The PDK used here is ASAP7 with modified .lib files: the timing, capacitance and power values were changed, while the .lef, .gds and wire RC files are unchanged. All results below are for the modified .lib, and differ from what the original PDK gives.

### src/rtl/spi_burst_ctrl_if.sv
// SPI core side of the burst sequencer: the byte to send with its start strobe,
// and the received byte with its completion strobe and ready flag.
interface spi_burst_ctrl_if;
  logic [7:0] spi_din;
  logic       spi_start;
  logic [7:0] spi_dout;
  logic       spi_done_tick;
  logic       spi_ready;

  modport master (
    output spi_din,
    output spi_start,
    input  spi_dout,
    input  spi_done_tick,
    input  spi_ready
  );

  modport slave (
    input  spi_din,
    input  spi_start,
    output spi_dout,
    output spi_done_tick,
    output spi_ready
  );
endinterface

### src/rtl/spi_burst_ctrl.sv
// Host-side burst sequencer for an SPI master core. TX bytes queue in a FIFO.
// A go pulse holds one slave select low for the whole burst and launches one
// byte per core-ready window. Each echoed byte lands in an RX FIFO.
module spi_burst_ctrl #(
  parameter int ADDR_W = 3,
  parameter int NUM_SS = 4,
  parameter int CS_DLY = 4
) (
  input  logic                        clk,
  input  logic                        reset,
  input  logic                        wr_tx,
  input  logic [7:0]                  tx_data,
  input  logic                        rd_rx,
  output logic [7:0]                  rx_data,
  input  logic                        go,
  input  logic [$clog2(NUM_SS)-1:0]   ss_sel,
  output logic                        tx_full,
  output logic                        tx_empty,
  output logic                        rx_empty,
  output logic                        rx_ovf,
  output logic                        busy,
  output logic                        burst_done,
  output logic [NUM_SS-1:0]           ss_n,
  spi_burst_ctrl_if.master            spi
);

  localparam int DEPTH = 1 << ADDR_W;
  localparam int TMR_W = $clog2(CS_DLY + 1);

  localparam logic [2:0] IDLE   = 3'd0;
  localparam logic [2:0] SETUP  = 3'd1;
  localparam logic [2:0] LAUNCH = 3'd2;
  localparam logic [2:0] WAIT   = 3'd3;
  localparam logic [2:0] HOLD   = 3'd4;

  logic [2:0]        state_q, state_d;
  logic [TMR_W-1:0]  timer_q, timer_d;
  logic [NUM_SS-1:0] ss_n_q, ss_n_d;
  logic [7:0]        spi_din_q, spi_din_d;
  logic              spi_start_q, spi_start_d;
  logic              busy_q, busy_d;
  logic              burst_done_q, burst_done_d;
  logic              rx_ovf_q, rx_ovf_d;

  logic [7:0]        tx_mem_q [DEPTH];
  logic [ADDR_W-1:0] tx_wr_ptr_q, tx_wr_ptr_d;
  logic [ADDR_W-1:0] tx_rd_ptr_q, tx_rd_ptr_d;
  logic [ADDR_W:0]   tx_cnt_q, tx_cnt_d;

  logic [7:0]        rx_mem_q [DEPTH];
  logic [ADDR_W-1:0] rx_wr_ptr_q, rx_wr_ptr_d;
  logic [ADDR_W-1:0] rx_rd_ptr_q, rx_rd_ptr_d;
  logic [ADDR_W:0]   rx_cnt_q, rx_cnt_d;

  logic tx_push, tx_pop;
  logic rx_push, rx_pop, rx_write;

  assign tx_empty = (tx_cnt_q == '0);
  assign tx_full  = (tx_cnt_q == (ADDR_W+1)'(DEPTH));
  assign rx_empty = (rx_cnt_q == '0);
  assign rx_data  = rx_mem_q[rx_rd_ptr_q];

  assign tx_push  = wr_tx && !tx_full;
  assign rx_pop   = rd_rx && !rx_empty;
  // A full RX FIFO still accepts the incoming byte when the host frees a slot in the same cycle.
  assign rx_write = rx_push && (!rx_full_w() || rx_pop);

  function automatic logic rx_full_w();
    return (rx_cnt_q == (ADDR_W+1)'(DEPTH));
  endfunction

  assign ss_n          = ss_n_q;
  assign busy          = busy_q;
  assign burst_done    = burst_done_q;
  assign rx_ovf        = rx_ovf_q;
  assign spi.spi_din   = spi_din_q;
  assign spi.spi_start = spi_start_q;

  // Burst sequencing: select setup, per-byte launch and wait, select hold.
  always_comb begin
    state_d      = state_q;
    timer_d      = timer_q;
    ss_n_d       = ss_n_q;
    spi_din_d    = spi_din_q;
    spi_start_d  = 1'b0;
    burst_done_d = 1'b0;
    rx_ovf_d     = rx_ovf_q;
    tx_pop       = 1'b0;
    rx_push      = 1'b0;
    case (state_q)
      IDLE: begin
        if (go && !tx_empty) begin
          ss_n_d   = ~(NUM_SS'(1) << ss_sel);
          rx_ovf_d = 1'b0;
          timer_d  = '0;
          state_d  = SETUP;
        end
      end
      SETUP: begin
        if (timer_q == TMR_W'(CS_DLY - 1)) begin
          state_d = LAUNCH;
        end else begin
          timer_d = timer_q + 1'b1;
        end
      end
      LAUNCH: begin
        if (spi.spi_ready && !tx_empty) begin
          tx_pop      = 1'b1;
          spi_din_d   = tx_mem_q[tx_rd_ptr_q];
          spi_start_d = 1'b1;
          state_d     = WAIT;
        end
      end
      WAIT: begin
        if (spi.spi_done_tick) begin
          rx_push = 1'b1;
          if (tx_empty) begin
            timer_d = '0;
            state_d = HOLD;
          end else begin
            state_d = LAUNCH;
          end
        end
      end
      HOLD: begin
        if (timer_q == TMR_W'(CS_DLY - 1)) begin
          ss_n_d       = '1;
          burst_done_d = 1'b1;
          state_d      = IDLE;
        end else begin
          timer_d = timer_q + 1'b1;
        end
      end
      default: begin
        ss_n_d  = '1;
        state_d = IDLE;
      end
    endcase
    if (rx_push && rx_full_w() && !rx_pop) begin
      rx_ovf_d = 1'b1;
    end
    busy_d = (state_d != IDLE);
  end

  // FIFO pointer and occupancy bookkeeping for both directions.
  always_comb begin
    tx_wr_ptr_d = tx_wr_ptr_q + (tx_push ? 1'b1 : 1'b0);
    tx_rd_ptr_d = tx_rd_ptr_q + (tx_pop ? 1'b1 : 1'b0);
    tx_cnt_d    = tx_cnt_q + (ADDR_W+1)'(tx_push) - (ADDR_W+1)'(tx_pop);
    rx_wr_ptr_d = rx_wr_ptr_q + (rx_write ? 1'b1 : 1'b0);
    rx_rd_ptr_d = rx_rd_ptr_q + (rx_pop ? 1'b1 : 1'b0);
    rx_cnt_d    = rx_cnt_q + (ADDR_W+1)'(rx_write) - (ADDR_W+1)'(rx_pop);
  end

  // Control and FIFO state registers; reset abandons any burst in flight.
  always_ff @(posedge clk or negedge reset) begin
    if (!reset) begin
      state_q      <= IDLE;
      timer_q      <= '0;
      ss_n_q       <= '1;
      spi_din_q    <= '0;
      spi_start_q  <= 1'b0;
      busy_q       <= 1'b0;
      burst_done_q <= 1'b0;
      rx_ovf_q     <= 1'b0;
      tx_wr_ptr_q  <= '0;
      tx_rd_ptr_q  <= '0;
      tx_cnt_q     <= '0;
      rx_wr_ptr_q  <= '0;
      rx_rd_ptr_q  <= '0;
      rx_cnt_q     <= '0;
    end else begin
      state_q      <= state_d;
      timer_q      <= timer_d;
      ss_n_q       <= ss_n_d;
      spi_din_q    <= spi_din_d;
      spi_start_q  <= spi_start_d;
      busy_q       <= busy_d;
      burst_done_q <= burst_done_d;
      rx_ovf_q     <= rx_ovf_d;
      tx_wr_ptr_q  <= tx_wr_ptr_d;
      tx_rd_ptr_q  <= tx_rd_ptr_d;
      tx_cnt_q     <= tx_cnt_d;
      rx_wr_ptr_q  <= rx_wr_ptr_d;
      rx_rd_ptr_q  <= rx_rd_ptr_d;
      rx_cnt_q     <= rx_cnt_d;
    end
  end

  // FIFO storage; contents need no reset since occupancy gates every read.
  always_ff @(posedge clk) begin
    if (tx_push) begin
      tx_mem_q[tx_wr_ptr_q] <= tx_data;
    end
    if (rx_write) begin
      rx_mem_q[rx_wr_ptr_q] <= spi.spi_dout;
    end
  end

endmodule
### src/flat_wrapper.sv
// flat-port wrapper written by rule: the top's interface ports become plain ports
module spi_burst_ctrl_flat 
#(
  parameter int ADDR_W = 3,
  parameter int NUM_SS = 4,
  parameter int CS_DLY = 4
)
  (clk, reset, wr_tx, tx_data, rd_rx, rx_data, go, ss_sel, tx_full, tx_empty, rx_empty, rx_ovf, busy, burst_done, ss_n, spi_spi_din, spi_spi_start, spi_spi_dout, spi_spi_done_tick, spi_spi_ready);
  spi_burst_ctrl_if spi_i ();
  input  logic clk;
  input  logic reset;
  input  logic wr_tx;
  input  logic [7:0] tx_data;
  input  logic rd_rx;
  output logic [7:0] rx_data;
  input  logic go;
  input  logic [$clog2(NUM_SS)-1:0] ss_sel;
  output logic tx_full;
  output logic tx_empty;
  output logic rx_empty;
  output logic rx_ovf;
  output logic busy;
  output logic burst_done;
  output logic [NUM_SS-1:0] ss_n;
  output wire logic [$bits(spi_i.spi_din)-1:0] spi_spi_din;
  output wire logic [$bits(spi_i.spi_start)-1:0] spi_spi_start;
  input wire logic [$bits(spi_i.spi_dout)-1:0] spi_spi_dout;
  input wire logic [$bits(spi_i.spi_done_tick)-1:0] spi_spi_done_tick;
  input wire logic [$bits(spi_i.spi_ready)-1:0] spi_spi_ready;
  assign spi_spi_din = spi_i.spi_din;
  assign spi_spi_start = spi_i.spi_start;
  assign spi_i.spi_dout = spi_spi_dout;
  assign spi_i.spi_done_tick = spi_spi_done_tick;
  assign spi_i.spi_ready = spi_spi_ready;
  spi_burst_ctrl #(.ADDR_W(ADDR_W), .NUM_SS(NUM_SS), .CS_DLY(CS_DLY)) u_core (.clk(clk), .reset(reset), .wr_tx(wr_tx), .tx_data(tx_data), .rd_rx(rd_rx), .rx_data(rx_data), .go(go), .ss_sel(ss_sel), .tx_full(tx_full), .tx_empty(tx_empty), .rx_empty(rx_empty), .rx_ovf(rx_ovf), .busy(busy), .burst_done(burst_done), .ss_n(ss_n), .spi(spi_i));
endmodule
### config.mk
export PLATFORM = asap7
export DESIGN_NAME = spi_burst_ctrl_flat
export DESIGN_NICKNAME = d
export VERILOG_FILES = /design/src/rtl/spi_burst_ctrl_if.sv /design/src/rtl/spi_burst_ctrl.sv /design/src/flat_wrapper.sv
export SDC_FILE = /design/constraint.sdc
export NUM_CORES = 1
export LEC_CHECK = 0
export BUFFER_PORTS_ARGS = -buffer_cell BUFx2_ASAP7_75t_R
export CAP_MARGIN = 20
export CORE_MARGIN = 1
export CORE_UTILIZATION = 55
export CORNER = WC
export CTS_BUF_LIST = BUFx4_ASAP7_75t_R BUFx8_ASAP7_75t_R BUFx16f_ASAP7_75t_R
export DETAILED_ROUTE_END_ITERATION = 6
export GPL_ROUTABILITY_DRIVEN = 0
export GPL_TIMING_DRIVEN = 0
export PLACE_DENSITY = 0.8
export SYNTH_ARGS = -nofsm -noshare
export SYNTH_HDL_FRONTEND = slang
export SYNTH_SLANG_ARGS = --single-unit
export WC_NLDM_LIB_FILES = /design/modified/asap7sc7p5t_AO_RVT_SS_nldm_211120.lib /design/modified/asap7sc7p5t_INVBUF_RVT_SS_nldm_220122.lib /design/modified/asap7sc7p5t_OA_RVT_SS_nldm_211120.lib /design/modified/asap7sc7p5t_SIMPLE_RVT_SS_nldm_211120.lib /design/modified/asap7sc7p5t_SEQ_RVT_SS_nldm_220123.lib
### constraint.sdc
# times in ps, capacitances in fF
create_clock -name clk -period 1450 [get_ports clk]
set_input_delay 290 -clock clk [delete_from_list [all_inputs] [get_ports clk]]
set_output_delay 290 -clock clk [all_outputs]
set_load 1 [all_outputs]
### asap7_excerpts/config.mk
# From asap7/config.mk (excerpt)
# The design's config.mk overrides what is set with ?=.
export DONT_USE_CELLS          = *x1p*_ASAP7* *xp*_ASAP7*
export DONT_USE_CELLS          += SDF* ICG*
export PLACE_DENSITY ?= 0.60
export MIN_ROUTING_LAYER       ?= M2
export MIN_CLK_ROUTING_LAYER   ?= M4
export MAX_ROUTING_LAYER       ?= M7
### asap7_excerpts/tech.lef
# From asap7/lef/asap7_tech_1x_201209.lef (excerpt)
LAYER M2
  TYPE ROUTING ;
  DIRECTION HORIZONTAL ;
  WIDTH 0.018 ;
  PITCH 0.045 0.036 ;
END M2
LAYER M3
  TYPE ROUTING ;
  DIRECTION VERTICAL ;
  PITCH 0.036 ;
  WIDTH 0.018 ;
END M3
LAYER M4
  TYPE ROUTING ;
  DIRECTION HORIZONTAL ;
  PITCH 0.048 ;
  WIDTH 0.024 ;
END M4
LAYER M5
  TYPE ROUTING ;
  DIRECTION VERTICAL ;
  PITCH 0.048 ;
  WIDTH 0.024 ;
END M5
LAYER M6
  TYPE ROUTING ;
  DIRECTION HORIZONTAL ;
  PITCH 0.064 ;
  WIDTH 0.032 ;
END M6
LAYER M7
  TYPE ROUTING ;
  DIRECTION VERTICAL ;
  PITCH 0.064 ;
  WIDTH 0.032 ;
  TYPE ROUTING ;
  DIRECTION VERTICAL ;
END M7
# From asap7/lef/asap7sc7p5t_28_R_1x_220121a.lef (excerpt)
SITE asap7sc7p5t
  CLASS CORE ;
  SIZE 0.054 BY 0.270 ;
END asap7sc7p5t
### asap7_excerpts/setRC.tcl
# From asap7/setRC.tcl (excerpt)
# Resistance in kohm and capacitance in fF, per um of wire. Final timing uses extracted values instead.
set_layer_rc -layer M2 -resistance 4.62311E-02 -capacitance 1.84542E-01
set_layer_rc -layer M3 -resistance 3.63251E-02 -capacitance 1.53955E-01
set_layer_rc -layer M4 -resistance 2.03083E-02 -capacitance 1.89434E-01
set_layer_rc -layer M5 -resistance 1.93005E-02 -capacitance 1.71593E-01
set_layer_rc -layer M6 -resistance 1.18619E-02 -capacitance 1.76146E-01
set_layer_rc -layer M7 -resistance 1.25311E-02 -capacitance 1.47030E-01
set_wire_rc -signal -resistance 3.23151E-02 -capacitance 1.73323E-01
set_wire_rc -clock -resistance 5.13971E-02 -capacitance 1.44549E-01
### asap7_excerpts/modified/cells.lib
/* modified .lib: these are not the original PDK's values */
/* An excerpt, not the whole library; the values are the modified ones that the flow read. It holds,
   for a selection of cell families, the type with the most total area after synthesis of run 1.
   Some cells of the worst setup path after synthesis of run 1 are included. Some of that path's
   arcs have their delay table, with only the index points near the path's slews and loads. Of an
   arc's conditions, only those that set its delay on the path are kept. Further tables are
   examples, with their first few index points only. All files have the units and conditions of the
   first. Everything else is left out. */
/* /design/modified/asap7sc7p5t_AO_RVT_SS_nldm_211120.lib (modified) */
library (asap7sc7p5t_AO_RVT_SS_nldm_211120) {
  delay_model : table_lookup;
  capacitive_load_unit (1,ff);
  leakage_power_unit : "1pW";
  time_unit : "1ps";
  voltage_unit : "1V";
  input_threshold_pct_fall : 50;
  input_threshold_pct_rise : 50;
  nom_voltage : 0.63;
  output_threshold_pct_fall : 50;
  output_threshold_pct_rise : 50;
  slew_lower_threshold_pct_fall : 10;
  slew_lower_threshold_pct_rise : 10;
  slew_upper_threshold_pct_fall : 90;
  slew_upper_threshold_pct_rise : 90;
  lu_table_template (delay_template_7x7_x1) {
    variable_1 : input_net_transition;
    variable_2 : total_output_net_capacitance;
  }
  cell (AO21x1_ASAP7_75t_R) {
    area : 0.08748;
    leakage_power () {
      value : 2329.53;
    }
    pin (Y) {
      direction : output;
      function : "(A1 * A2) + (B)";
      timing () {
        related_pin : "A1";
        timing_sense : positive_unate;
        timing_type : combinational;
        cell_rise (delay_template_7x7_x1) {
          index_1 ("5, 10, 20");
          index_2 ("0.72, 1.44");
          values ( \
            "22.3227, 27.0728", \
            "23.465, 28.2179", \
            "25.6744, 30.3963" \
          );
        }
      }
    }
    pin (A1) {
      direction : input;
      capacitance : 0.545376;
    }
    pin (A2) {
      direction : input;
      capacitance : 0.559947;
    }
    pin (B) {
      direction : input;
      capacitance : 0.560889;
    }
  }
}
/* /design/modified/asap7sc7p5t_INVBUF_RVT_SS_nldm_220122.lib (modified) */
library (asap7sc7p5t_INVBUF_RVT_SS_nldm_211120) {
  lu_table_template (delay_template_7x7_x1) {
    variable_1 : input_net_transition;
    variable_2 : total_output_net_capacitance;
  }
  cell (BUFx12f_ASAP7_75t_R) {
    area : 0.26244;
    pin (Y) {
      direction : output;
      function : "A";
      timing () {
        related_pin : "A";
        timing_sense : positive_unate;
        timing_type : combinational;
        cell_fall (delay_template_7x7_x1) {
          index_1 ("10, 20, 40");
          index_2 ("5.76, 11.52");
          values ( \
            "28.3034, 32.1556", \
            "32.2558, 36.1195", \
            "39.8548, 43.8071" \
          );
        }
      }
    }
    pin (A) {
      direction : input;
      capacitance : 1.95821;
    }
  }
  cell (BUFx2_ASAP7_75t_R) {
    area : 0.0729;
    leakage_power () {
      value : 3432.34;
    }
    pin (Y) {
      direction : output;
      function : "A";
    }
    pin (A) {
      direction : input;
      capacitance : 0.45585;
    }
  }
  cell (INVx1_ASAP7_75t_R) {
    area : 0.04374;
    leakage_power () {
      value : 1053.67;
    }
    pin (Y) {
      direction : output;
      function : "!A";
      timing () {
        related_pin : "A";
        timing_sense : negative_unate;
        timing_type : combinational;
        cell_fall (delay_template_7x7_x1) {
          index_1 ("5, 10");
          index_2 ("1.44, 2.88");
          values ( \
            "11.8725, 18.9822", \
            "13.7445, 20.9216" \
          );
        }
      }
    }
    pin (A) {
      direction : input;
      capacitance : 0.590341;
    }
  }
}
/* /design/modified/asap7sc7p5t_OA_RVT_SS_nldm_211120.lib (modified) */
library (asap7sc7p5t_OA_RVT_SS_nldm_211120) {
  lu_table_template (delay_template_7x7_x1) {
    variable_1 : input_net_transition;
    variable_2 : total_output_net_capacitance;
  }
  power_lut_template (power_template_7x7_x1) {
    variable_1 : input_transition_time;
    variable_2 : total_output_net_capacitance;
  }
  cell (OA21x2_ASAP7_75t_R) {
    area : 0.10206;
    leakage_power () {
      value : 3643.69;
    }
    pin (Y) {
      direction : output;
      function : "(A1 * B) + (A2 * B)";
      timing () {
        related_pin : "B";
        timing_sense : positive_unate;
        timing_type : combinational;
        when : "(A1 * !A2)";
        cell_rise (delay_template_7x7_x1) {
          index_1 ("20, 40, 80");
          index_2 ("1.44, 2.88");
          values ( \
            "38.4094, 44.7247", \
            "43.8044, 50.1159", \
            "52.8013, 59.2969" \
          );
        }
      }
      internal_power () {
        related_pin : "B";
        when : "(!A1 * A2)";
        rise_power (power_template_7x7_x1) {
          index_1 ("5, 10");
          index_2 ("1.44, 2.88, 5.76");
          values ( \
            "0.122512, 0.127894, 0.132908", \
            "0.120798, 0.12599, 0.131091" \
          );
        }
      }
    }
    pin (A1) {
      direction : input;
      capacitance : 0.466835;
    }
    pin (A2) {
      direction : input;
      capacitance : 0.494061;
    }
    pin (B) {
      direction : input;
      capacitance : 0.483763;
    }
  }
}
/* /design/modified/asap7sc7p5t_SIMPLE_RVT_SS_nldm_211120.lib (modified) */
library (asap7sc7p5t_SIMPLE_RVT_SS_nldm_211120) {
  lu_table_template (delay_template_7x7_x1) {
    variable_1 : input_net_transition;
    variable_2 : total_output_net_capacitance;
  }
  power_lut_template (power_template_7x7_x1) {
    variable_1 : input_transition_time;
    variable_2 : total_output_net_capacitance;
  }
  cell (AND3x1_ASAP7_75t_R) {
    area : 0.08748;
    leakage_power () {
      value : 2623.57;
    }
    pin (Y) {
      direction : output;
      function : "(A * B * C)";
      timing () {
        related_pin : "A";
        timing_sense : positive_unate;
        timing_type : combinational;
        cell_rise (delay_template_7x7_x1) {
          index_1 ("5, 10");
          index_2 ("0.72, 1.44");
          values ( \
            "31.0685, 36.7203", \
            "32.2412, 37.8597" \
          );
        }
      }
    }
    pin (A) {
      direction : input;
      capacitance : 0.515748;
    }
    pin (B) {
      direction : input;
      capacitance : 0.480465;
    }
    pin (C) {
      direction : input;
      capacitance : 0.479722;
    }
  }
  cell (FAx1_ASAP7_75t_R) {
    area : 0.20412;
    leakage_power () {
      value : 7300.14;
    }
    pin (CON) {
      direction : output;
      function : "(!A * !B) + (!A * !CI) + (!B * !CI)";
      timing () {
        related_pin : "A";
        timing_sense : negative_unate;
        timing_type : combinational;
        cell_rise (delay_template_7x7_x1) {
          index_1 ("5, 10");
          index_2 ("0.72, 1.44, 2.88");
          values ( \
            "21.7681, 28.7319, 42.5425", \
            "23.0396, 30.0248, 43.8685" \
          );
        }
      }
    }
    pin (SN) {
      direction : output;
      function : "(A * B * !CI) + (A * !B * CI) + (!A * B * CI) + (!A * !B * !CI)";
    }
    pin (A) {
      direction : input;
      capacitance : 1.98408;
    }
    pin (B) {
      direction : input;
      capacitance : 2.17093;
    }
    pin (CI) {
      direction : input;
      capacitance : 1.6474;
    }
  }
  cell (NAND2x1_ASAP7_75t_R) {
    area : 0.08748;
    leakage_power () {
      value : 1448.26;
    }
    pin (Y) {
      direction : output;
      function : "(!A) + (!B)";
      timing () {
        related_pin : "B";
        timing_sense : negative_unate;
        timing_type : combinational;
        cell_rise (delay_template_7x7_x1) {
          index_1 ("10, 20, 40");
          index_2 ("0.72, 1.44");
          values ( \
            "12.9838, 17.5894", \
            "16.3196, 20.7573", \
            "21.4881, 27.3306" \
          );
        }
      }
      internal_power () {
        related_pin : "B";
        rise_power (power_template_7x7_x1) {
          index_1 ("5, 10");
          index_2 ("0.72, 1.44, 2.88");
          values ( \
            "0.116125, 0.119758, 0.1224", \
            "0.111356, 0.115904, 0.119054" \
          );
        }
      }
    }
    pin (A) {
      direction : input;
      capacitance : 1.16537;
    }
    pin (B) {
      direction : input;
      capacitance : 1.1648;
    }
  }
  cell (NOR2x1_ASAP7_75t_R) {
    area : 0.08748;
    leakage_power () {
      value : 1947.64;
    }
    pin (Y) {
      direction : output;
      function : "(!A * !B)";
      timing () {
        related_pin : "A";
        timing_sense : negative_unate;
        timing_type : combinational;
        cell_rise (delay_template_7x7_x1) {
          index_1 ("5, 10, 20");
          index_2 ("0.72, 1.44");
          values ( \
            "15.1997, 20.2683", \
            "16.9787, 22.0849", \
            "20.0584, 25.2028" \
          );
        }
      }
    }
    pin (A) {
      direction : input;
      capacitance : 1.03423;
    }
    pin (B) {
      direction : input;
      capacitance : 1.05122;
    }
  }
  cell (OR3x1_ASAP7_75t_R) {
    area : 0.08748;
    leakage_power () {
      value : 3064.44;
    }
    pin (Y) {
      direction : output;
      function : "(A) + (B) + (C)";
    }
    pin (A) {
      direction : input;
      capacitance : 0.510736;
    }
    pin (B) {
      direction : input;
      capacitance : 0.47514;
    }
    pin (C) {
      direction : input;
      capacitance : 0.475624;
    }
  }
  cell (OR4x1_ASAP7_75t_R) {
    area : 0.10206;
    pin (Y) {
      direction : output;
      function : "(A) + (B) + (C) + (D)";
      timing () {
        related_pin : "C";
        timing_sense : positive_unate;
        timing_type : combinational;
        cell_fall (delay_template_7x7_x1) {
          index_1 ("10, 20");
          index_2 ("2.88, 5.76");
          values ( \
            "90.0866, 110.656", \
            "92.3805, 112.947" \
          );
        }
      }
    }
    pin (A) {
      direction : input;
      capacitance : 0.515209;
    }
    pin (B) {
      direction : input;
      capacitance : 0.474188;
    }
    pin (C) {
      direction : input;
      capacitance : 0.470443;
    }
    pin (D) {
      direction : input;
      capacitance : 0.4882;
    }
  }
  cell (TIEHIx1_ASAP7_75t_R) {
    area : 0.04374;
    leakage_power () {
      value : 2.25704;
    }
    pin (H) {
      direction : output;
      function : "1";
    }
  }
  cell (XNOR2x2_ASAP7_75t_R) {
    area : 0.16038;
    leakage_power () {
      value : 6559.92;
    }
    pin (Y) {
      direction : output;
      function : "(A * B) + (!A * !B)";
      timing () {
        related_pin : "A";
        timing_sense : positive_unate;
        timing_type : combinational;
        when : "B";
        cell_rise (delay_template_7x7_x1) {
          index_1 ("5, 10, 20");
          index_2 ("1.44, 2.88, 5.76");
          values ( \
            "27.392, 32.4472, 41.1817", \
            "28.5288, 33.5858, 42.3212", \
            "30.7693, 35.817, 44.5551" \
          );
        }
      }
    }
    pin (A) {
      direction : input;
      capacitance : 0.983388;
    }
    pin (B) {
      direction : input;
      capacitance : 0.936082;
    }
  }
}
/* /design/modified/asap7sc7p5t_SEQ_RVT_SS_nldm_220123.lib (modified) */
library (asap7sc7p5t_SEQ_RVT_SS_nldm_220123) {
  lu_table_template (delay_template_7x7) {
    variable_1 : input_net_transition;
    variable_2 : total_output_net_capacitance;
  }
  power_lut_template (passive_power_template_7x1) {
    variable_1 : input_transition_time;
  }
  cell (DFFHQNx1_ASAP7_75t_R) {
    area : 0.2916;
    leakage_power () {
      value : 6359.44;
    }
    pin (QN) {
      direction : output;
      function : "IQN";
      timing () {
        related_pin : "CLK";
        timing_sense : non_unate;
        timing_type : rising_edge;
        cell_rise (delay_template_7x7) {
          index_1 ("5, 10, 20");
          index_2 ("0.72, 1.44");
          values ( \
            "66.8267, 74.2387", \
            "68.5795, 75.9864", \
            "72.1493, 79.5514" \
          );
        }
      }
    }
    pin (CLK) {
      direction : input;
      capacitance : 0.446638;
      internal_power () {
        when : "(!D * !QN)";
        fall_power (passive_power_template_7x1) {
          index_1 ("5, 10");
          values ( \
            "0.509971, 0.507595" \
          );
        }
      }
    }
    pin (D) {
      direction : input;
      capacitance : 0.524726;
    }
    ff (IQN,IQNN) {
      clocked_on : "CLK";
      next_state : "!D";
    }
  }
}
# results with the modified .lib
=== Use of the excerpt's cells after synthesis of run 1 ===
{| class="wikitable"
|+ Instances and area
! cell type !! number !! area of all instances (µm²)
|-
| DFFHQNx1 || 128 || 37.325
|-
| NAND2x1 || 136 || 11.897
|-
| OA21x2 || 89 || 9.083
|-
| AO21x1 || 84 || 7.348
|-
| NOR2x1 || 62 || 5.424
|-
| INVx1 || 112 || 4.899
|-
| BUFx2 || 63 || 4.593
|-
| OR3x1 || 32 || 2.799
|-
| XNOR2x2 || 12 || 1.925
|-
| AND3x1 || 20 || 1.750
|-
| OR4x1 || 7 || 0.714
|-
| FAx1 || 2 || 0.408
|-
| BUFx12f || 1 || 0.262
|-
| TIEHIx1 || 1 || 0.044
|-
| types not in the excerpt (20) || 174 || 30.851
|-
| all cells || 923 || 119.323
|}

=== Slew, load and delay along the worst setup path after synthesis of run 1 ===
Ideal clock, no wire load.

* Kind: input to register
* Arrival at the input port: 290.0 ps

{| class="wikitable"
|+ Arcs
! cell type !! timing arc !! edge in and out !! input transition (ps) !! fanout !! load capacitance (fF) !! cell delay (ps) !! arrival at the output (ps)
|-
| INVx1 || A->Y || rise->fall || 0.0 || 3 || 1.44 || 10.0 || 300.0
|-
| OR4x1 || C->Y || fall->fall || 16.8 || 6 || 3.20 || 93.9 || 393.9
|-
| BUFx6f || A->Y || fall->fall || 58.8 || 10 || 5.38 || 48.3 || 442.2
|-
| OR5x1 || E->Y || fall->fall || 20.1 || 1 || 1.01 || 94.2 || 536.4
|-
| BUFx6f || A->Y || fall->fall || 36.1 || 7 || 8.95 || 45.3 || 581.7
|-
| BUFx12f || A->Y || fall->fall || 25.1 || 10 || 6.28 || 34.5 || 616.3
|-
| NAND2x1 || B->Y || fall->rise || 14.9 || 1 || 0.48 || 13.1 || 629.4
|-
| OA21x2 || B->Y || rise->rise || 23.4 || 1 || 0.52 || 35.3 || 664.7
|}

* Data arrival time: 664.7 ps
* Data required time: 1422.3 ps
* Slack: 757.6 ps

# results with the modified .lib
==> metrics.txt, run 1 <==
cell repeated most along the worst path BUFx2; adder-cell share of the synthesized area less than 1%; vias in the first global route 7541; Die ar. 280 sq um; number of port buffers 44; Post-Route Setup TNS 0 ps; Detailed Route Iter0 Violations 244; WS Path Type reg2out; CTS Buf Count 17; FP Rows 54; Initial Utilization 55.7%; CTS resizes 0; crit-path cells BUFx2 > BUFx2 > BUFx2 > OA211x2 > OR3x1 > OA21x2 > BUFx2; Vias/cell 7.14; Tmin final 915 ps; syn avg cell area 0.129 sq um; WP data arrival 625 ps; area delta synth->final 13.7%; WL final 2280 um; setup bufs post-CTS 0; fin util 63.4%; status complete, no violations; Worst Clk Skew about 16 ps; largest net degree at the start of global routing 19; first-pass GRT wire length 3690 um; Max stage delay on crit path 83 ps; # diodes 0; # hold bufs at CTS 0; reg2reg end u_core.rx_mem_q[4][6]; Yosys reg bits 170; multi-input logic area 55.1 sq um; worst skew pair latency roughly 170 ps; DR vias 8209; Worst slew margin between 40% and 50%; CTS tree built; Hold Slack 81.3 ps; Final Non-Filler Cells 1150; clk slew on worst S/H paths 25 ps; Worst setup SP type flip-flop; worst hold stages 1; hpwl dp 1610 um; Worst-Margin Slew roughly 160 ps; synthesized area 119 sq um; FF-to-FF Start u_core.state_q[2]; Syn. warnings 1; main combinational cell family by area after synthesis simple AND/OR/NAND/NOR gates; R2R Setup Slk 873 ps; Max-Cap Viols 0; Hold Path Origin u_core.ss_n[2]; clock root buffer BUFx4; M2 layer wirelength in the final routing 894 um; Simple-Gate Fraction of Synth Area 22.3%; Worst R2R Path Depth 8; final hold violations 0; num ports 52; Slew Limit Fails 0; RSZ-0062 raised after global routing false; H-tree depth 4; Clock Tree Buf Depth 2; maximum vdd drop 0.00147 V; First-pass DRT Iterations 4; crit path max fanout 10; share of cells above drive strength 1 32.1%; XOR/XNOR Fraction of Synth Area 2.02%; DRT antenna net count 0; top cell type's share of synthesized area 31.3%; Core Region between 200 and 250 sq um; Required @ worst endpoint about 1200 ps; DIE WIDTH 16.7 um; GRT Total Usage approximately a tenth; Compound-Gate Fraction of Synth Area 21.6%; Die Height 16.7 um; leakage power 2590 nW; sequential cell area about 53 sq um; number of fill cells 1108; M3 WL 1080 um; setup violators final 0; WL/cell 1.98 um; Max Freq 1.09 GHz; Synth area leader DFFHQNx1; synth unique cells 34; Seq/Total Area, Yosys 44.6%; nets@finish 1056; Placed Cells 1118; Async S/R FF share, synth approximately a quarter; Clock Sinks 170; M4 wire length 256 um; Final period util 63.1%; global route overflow 0; Min-Delay Path Class reg2reg; Post-synth top flop DFFHQNx1; Syn Inst Count a little over 900; Synth area leaders DFFHQNx1 31%, DFFASRHQNx1 13%, NAND2x1 10%; Hold EP u_core.ss_n[2]; CP endpoint kind output port; Pwr Density between 4000 and 5000 nW/um^2; slowest CP cell DFFASRHQNx1; DRC 0
==> report_power, final <==
part           internal (mW)  switching [mW]
Combinational          0.132           0.121
Clock                 0.0620          0.0487
Sequential             0.227          0.0436
Total                  0.422           0.213
==> stage by stage <==
step | instance area, sq um | setup WS, ps | power, mW
2_1_floorplan | 121 | 758 | 0.486
3_3_place_gp | 127 | 685 | 0.525
3_5_place_dp | 128 | 686 | 0.527
4_1_cts | 136 | 537 | 0.637
5_1_grt | 136 | 513 | 0.659
6_report | 136 | 535 | 0.637
==> kinds of logic (layout without fill, tap and decap cells) <==
group / after synthesis / count (layout)
other cells: 1 / 42
compound gates: 252 / 252
simple gates: 295 / 295
flops: 170 / 170
buf+inv: 188 / 266
xor+xnor: 15 / 15
fa+ha+maj: 2 / 2
==> flip-flops by register name (all words and copies together) (netlist names), 3 cells and up <==
signal	count
u_core.ss_n	4
u_core.tx_rd_ptr_q	3
u_core.tx_cnt_q	4
u_core.rx_wr_ptr_q	3
u_core.state_q	3
u_core.rx_cnt_q	4
u_core.timer_q	3
u_core.tx_mem_q	64
u_core.rx_mem_q	64
u_core.rx_rd_ptr_q	3
u_core.spi.spi_din	8
u_core.tx_wr_ptr_q	3
==> worst max-delay path by stage <==
stage	startpoint	end	depth (start not counted)
after floorplan	spi_spi_done_tick	u_core.rx_mem_q[1][5]	8
after detailed placement	spi_spi_done_tick	u_core.rx_mem_q[4][6]	9
after global placement	spi_spi_done_tick	u_core.rx_mem_q[4][6]	9
final	u_core.rx_rd_ptr_q[0]	rx_data[0]	7
after CTS	u_core.rx_rd_ptr_q[0]	rx_data[4]	7
after global routing	u_core.rx_rd_ptr_q[0]	rx_data[1]	7
==> synthesized netlist by cell type, types with 7 or more instances <==
master,count
DFFASRHQNx1,42
BUFx2,63
OA211x2,62
BUFx3,7
OR3x1,32
NAND2x1,136
AND2x2,7
OR2x2,7
OA21x2,89
AND3x1,20
NOR2x1,62
XNOR2x2,12
AND4x1,10
OR4x1,7
AO21x1,84
DFFHQNx1,128
INVx1,112
OR5x1,7
OAI21x1,7
==> worst max-delay path: cells and delay by family, from the launching register on <==
kind            cells  cell delay [ps]
flops               1               83
compound gates      2              100
simple gates        1               65
buf+inv             4              203
==> cell type report <==
class                           instances  area share [%]
Clock buffer                           19            4.22
Timing Repair Buffer                   46            2.66
Tap cell                              108            2.32
Inverter                              113            3.65
Sequential cell                       170            39.2
Clock inverter                         13            1.56
Tie cell                               42            1.35
Multi-Input combinational cell        564            40.6
Buffer                                 75            4.42
==> cells in the final DEF (no fill, tap or decap), types with 4 or more instances in the layout <==
cell,netlist,final
AND3x1,20,20
INVx1,112,112
OAI21x1,7,7
BUFx3,7,7
DFFASRHQNx1,42,42
CKINVDCx5p33,0,4
NOR2x1,62,62
OR4x1,7,7
BUFx16f,0,17
AND5x1,5,5
NAND2x1,136,136
DFFHQNx1,128,128
AND4x1,10,10
OR5x1,7,7
OR3x1,32,32
OR2x2,7,7
OA21x2,89,89
XNOR2x2,12,12
OA211x2,62,62
BUFx2,63,107
TIEHIx1,1,42
AND2x2,7,7
AO21x1,84,84
AOI21x1,5,5
==> metal layers <==
layer	global-route usage (%)	up-vias	share of wire, %
M7	0	-	0
M6	0	0	0
M5	2.33	0	2.2
M4	2.99	58	11
M3	19.5	492	47
M2	25.3	4454	39
M1	-	3205	-
No activity file was read; power rests on OpenSTA's default activity.
==> run 2, diff against run 1 <==
--- a/config.mk
+++ b/config.mk
@@ -5,6 +5,7 @@
 export SDC_FILE = /design/constraint.sdc
 export NUM_CORES = 1
 export LEC_CHECK = 0
+export ABC_AREA = 1
 export BUFFER_PORTS_ARGS = -buffer_cell BUFx2_ASAP7_75t_R
 export CAP_MARGIN = 20
 export CORE_MARGIN = 1
==> constraint.sdc (replaced) <==
# times in ps, capacitances in fF
create_clock -name clk -period 850 [get_ports clk]
set_input_delay 170 -clock clk [delete_from_list [all_inputs] [get_ports clk]]
set_output_delay 170 -clock clk [all_outputs]
set_load 1 [all_outputs]
# results with the modified .lib
==> metrics.txt, run 2 <==
Post-Route Setup TNS 0 ps; Worst setup SP type flip-flop; M3 WL 1170 um; clock root buffer BUFx4; WS Path Type reg2out; Seq/Total Area, Yosys 43.0%; CTS tree built; M2 layer wirelength in the final routing just under 900 um; number of fill cells roughly 1200; CTS Buf Count 17; Die Height 17.0 um; crit path max fanout 10; CP endpoint kind output port; clk slew on worst S/H paths 26 ps; Pwr Density 8020 nW/um^2; nets@finish 1058; first-pass GRT wire length around 3700 um; Synth area leaders DFFHQNx1 30%, DFFASRHQNx1 13%, AO21x1 10%; First-pass DRT Iterations 4; PnR worst setup slack approximately 120 ps; DIE WIDTH 17.0 um; hpwl dp roughly 1700 um; Syn Inst Count just over 900; largest net degree at the start of global routing 19; WL/cell 2.00 um; most frequent cells in the layout 142 x AO21x1, 128 x DFFHQNx1, 111 x INVx1, 91 x OAI21x1, 87 x NAND2x1; area delta synth->final 12.7%; WP data arrival 561 ps; maximum vdd drop 0.00269 V; Final period util 86.0%; Syn. warnings 1; vias in the first global route roughly 7400; RSZ-0062 raised after global routing false; M4 wire length around 210 um; GRT Total Usage 10.1%; Hold Slack 30.2 ps; num ports 52; Slew Limit Fails 0; Post-synth top flop DFFHQNx1; Max-Cap Viols 0; H-tree depth 4; Tmin final 731 ps; Clock Tree Buf Depth 2; multi-input logic area roughly 59 sq um; DRC 0; syn avg cell area 0.134 sq um; top cell type's share of synthesized area 30.2%; final hold violations 0; synth unique cells 37; Async S/R FF share, synth 24.7%; count leader, synth AO21x1; Detailed Route Iter0 Violations approximately 110; Initial Utilization 55.7%; DR vias between 8000 and 9000; Worst-Margin Slew 159 ps; Required @ worst endpoint a little under 700 ps; global route overflow 0; Placed Cells between 1000 and 1500; Min-Delay Path Class in2async; Final Non-Filler Cells 1154; most instantiated cells after synthesis 142 x AO21x1, 128 x DFFHQNx1, 111 x INVx1, 91 x OAI21x1, 87 x NAND2x1; Synth area leader DFFHQNx1; FP Rows 55; pre-CTS WS between 300 and 400 ps; worst skew pair latency 172 ps; Worst Clk Skew 13.1 ps; fin util between 60% and 70%; DRT antenna net count 0; synthesized area 124 sq um; Clock Sinks 170; reg2reg end u_core.tx_mem_q[2][7]; R2R Setup Slk between 300 and 400 ps; Vias/cell 7.02; most common cell after layout, fill and taps aside AO21x1; leakage power 2680 nW; Yosys reg bits 170; Core Region between 200 and 250 sq um; WL final 2300 um; setup bufs post-CTS 0; Die ar. 289 sq um; sequential cell area between 50 and 60 sq um; share of cells above drive strength 1 26.6%; Worst R2R Path Depth 8; Worst slew margin approximately half; # diodes 0; Max Freq roughly 1.4 GHz; status complete, no violations; FF-to-FF Start u_core.tx_cnt_q[2]; number of port buffers 43; setup violators final 0; CTS resizes 0
[run 2: changes by cell type in the layout (fill, tap and decap cells not counted), sizes merged, moves of 12 or more]
cell / change
OAI21: +84
OA211: -62
AO21: +59
AOI21: +42
NAND2: -38
NOR2: -29
OR3: -23
XOR2: +18
BUF: -12
[run 2: layout make-up]
type | instances | share of cell area (%)
well taps | 110 | 2.30
plain buffers | 59 | 3.97
repair buffers | 46 | 2.68
inverters | 120 | 3.91
tie cells | 42 | 1.32
flip-flops and latches | 170 | 38.2
clock inverters | 9 | 0.564
multi-input cells | 575 | 42.6
clock buffers | 23 | 4.45
[run 2: critical path, cell delays in order, from the launching register on]
cell and delay (ps):
DFFASRHQNx1 81, BUFx2 55, INVx2 40, BUFx2 70
AO21x1 39, OA21x2 43, OAI21x1 21, BUFx2 40
[run 2: kinds of logic after synthesis]
logic type,Yosys count,synth area share [%]
DFF,170,43.0
xor gates and xnor gates,22,2.85
other,1,0.0353
adders and majority gates,2,0.330
buffers and inverters,179,8.88
AOI/OAI and AO/OA,371,31.0
and+or+nand+nor,180,13.9
[run 2: stage by stage]
step	area [sq um]	power, mW
after floorplan	126	0.863
after global placement	132	0.930
after detailed placement	132	0.937
after CTS	139	1.12
after global routing	140	1.16
final	140	1.12
[run 2: worst max-delay path by stage]
stage	from	end	slack (ps)
after floorplan	rd_rx	u_core.rx_cnt_q[2]	376
after global placement	u_core.rx_rd_ptr_q[0]	rx_data[4]	301
after detailed placement	u_core.rx_rd_ptr_q[0]	rx_data[4]	301
after CTS	u_core.rx_rd_ptr_q[1]	rx_data[2]	119
after global routing	u_core.rx_rd_ptr_q[0]	rx_data[4]	100
final	u_core.rx_rd_ptr_q[1]	rx_data[2]	119
[run 2: metal layers]
layer / vias up / share of wire [%] / GRT usage [%]
M4: 47 / 9.1 / 2.31
M2: 4488 / 38 / 23.5
M6: 0 / 0 / 0
M5: 0 / 2.3 / 2.59
M1: 3195 / - / -
M3: 372 / 51 / 20.7
M7: - / 0 / 0
[run 2: report_power, final]
part	leakage (nW)	internal [mW]	total (mW)	switching, mW
logic	1420	0.226	0.487	0.260
registers	1010	0.382	0.443	0.0600
clock network	262	0.110	0.188	0.0774
total	2680	0.719	1.12	0.397
[run 2: timing repair]
item,CTS,global route
endpoints found under the hold margin,0,2
setup endpoints to repair,0,0
hold buffers,0,1
==> run 3, diff against run 2 <==
--- a/config.mk
+++ b/config.mk
@@ -15,7 +15,7 @@
 export DETAILED_ROUTE_END_ITERATION = 6
 export GPL_ROUTABILITY_DRIVEN = 0
 export GPL_TIMING_DRIVEN = 0
-export PLACE_DENSITY = 0.8
+export PLACE_DENSITY = 0.79
 export SYNTH_ARGS = -nofsm -noshare
 export SYNTH_HDL_FRONTEND = slang
 export SYNTH_SLANG_ARGS = --single-unit
# results with the modified .lib
==> metrics.txt, run 3 (synthesis gave the netlist of run 2 again) <==
status complete, no violations; Clock Tree Buf Depth 2; number of port buffers between 40 and 50; First-pass DRT Iterations 3; Hold Slack 29.4 ps; vias in the first global route 7404; Clock power frac 16.6%; internal power 0.716 mW; nets@finish 1058; hpwl dp ~1700 um; CP delay by family, top buffers and inverters; CP endpoint kind output port; global route overflow 0; Slew Limit Fails 0; Final Instance Area 140 sq um; Initial Utilization a little under three fifths; H-tree depth 4; Worst slew margin between 50 and 60%; Worst Clk Skew around 13 ps; Final period util a little under nine tenths; M2 layer wirelength in the final routing 863 um; DIE WIDTH 17.0 um; largest net degree at the start of global routing 19; M4 wire length 179 um; Max Freq 1.38 GHz; DRC 0; GRT Total Usage under 10%; Max-Cap Viols 0; Worst setup SP type flip-flop; Required @ worst endpoint 680 ps; Detailed Route Iter0 Violations 117; CTS Buf Count 17; Clock Sinks 170; slowest CP cell DFFASRHQNx1; Pwr Density 7980 nW/um^2; DR vias 8037; Placement Cell Area 132 sq um; Comb power frac 43.5%; WP data arrival 553 ps; Tmin final 723 ps; crit-path cells BUFx2 > INVx1 > BUFx2 > AO21x1 > AO21x1 > OAI21x1 > BUFx2; DRT antenna net count 0; Worst-Margin Slew 158 ps; final hold violations 0; setup violators final 0; Final Non-Filler Cells between 1000 and 1500; Min-Delay Path Class in2async; Core Region 222 sq um; area delta synth->final 12.8%; Die ar. 289 sq um; M3 WL roughly 1200 um; RSZ-0062 raised after global routing false; cell repeated most along the worst path BUFx2; Bufs and invs on worst path 4; most frequent cells in the layout 142 x AO21x1, 128 x DFFHQNx1, 111 x INVx1, 91 x OAI21x1, 87 x NAND2x1; share of cells above drive strength 1 26.6%; Vias/cell 6.96; clk slew on worst S/H paths 27 ps; WS Path Type reg2out; leakage power 2680 nW; WL final 2250 um; register share of total power 40.0%; maximum vdd drop 0.00289 V; Post-Route Setup TNS 0 ps; FP Rows 55; Placed Cells ~1100; clock root buffer BUFx4; reg2reg end u_core.tx_mem_q[4][6]; highest routed layer M5; crit path max fanout 10; worst skew pair latency 171 ps; Net Sw Power 0.395 mW; pre-CTS WS 302 ps; CTS tree built; first-pass GRT wire length about 3600 um; Worst R2R Path Depth 8; Die Height 17.0 um; Max stage delay on crit path 82 ps; most common cell after layout, fill and taps aside AO21x1; num ports 52; R2R Setup Slk 367 ps; PnR worst setup slack approximately 130 ps; Sw Share 35.5%; # diodes 0; FF-to-FF Start u_core.tx_cnt_q[2]; WL/cell 1.95 um; CP Launch Point u_core.rx_rd_ptr_q[0]
run 3: changes by cell type in the layout (fill, tap and decap cells not counted):
cell          previous run  this run
INVx3                    1         6
INVx4                    6         3
BUFx8                    2         1
CKINVDCx5p33             0         1
INVx2                    8         7
INVx6                    1         0
run 3: worst max path at each step:
stage | to | slack (ps) | depth (start not counted)
after floorplan | u_core.rx_cnt_q[2] | 376 | 8
after global placement | rx_data[0] | 303 | 7
after detailed placement | rx_data[0] | 302 | 7
after CTS | rx_data[0] | 120 | 7
after global routing | rx_data[0] | 104 | 7
final | rx_data[0] | 127 | 7
run 3: cell type report:
class | count | area (sq um)
buffer | 59 | 5.54
inverter | 120 | 5.45
tap | 110 | 3.21
sequential | 170 | 53.2
tie | 42 | 1.84
clock inverter | 10 | 1.04
clock buffer | 22 | 6.04
multi-input combinational | 575 | 59.5
timing repair buffer | 46 | 3.73
fill | 1125 | 82.6
run 3: stage by stage:
step / util (%) / power, mW
floorplan: - / 0.863
global placement: 59.4 / 0.929
detailed placement: 59.6 / 0.934
CTS: 62.8 / 1.12
global route: 62.8 / 1.15
finish: 62.8 / 1.11
run 3: timing repair:
action / in CTS / in global routing
gates resized for setup: 0 / 0
hold buffers: 0 / 1
setup buffers: 0 / 0
endpoints found under the hold margin: 0 / 4
run 3: layer usage:
metal  up-vias  GRT usage [%]
M7           -              0
M6           0              0
M5           0           2.35
M4          53           2.08
M3         366           20.3
M2        4423           22.8
M1        3195              -
run 3: power by group through the flow:
stage | registers, mW | logic, mW | clock network (mW)
after detailed placement | 0.451 | 0.483 | 0
after global placement | 0.451 | 0.477 | 0
after global routing | 0.450 | 0.509 | 0.192
after CTS | 0.445 | 0.485 | 0.186
after floorplan | 0.443 | 0.420 | 0
final | 0.445 | 0.484 | 0.185
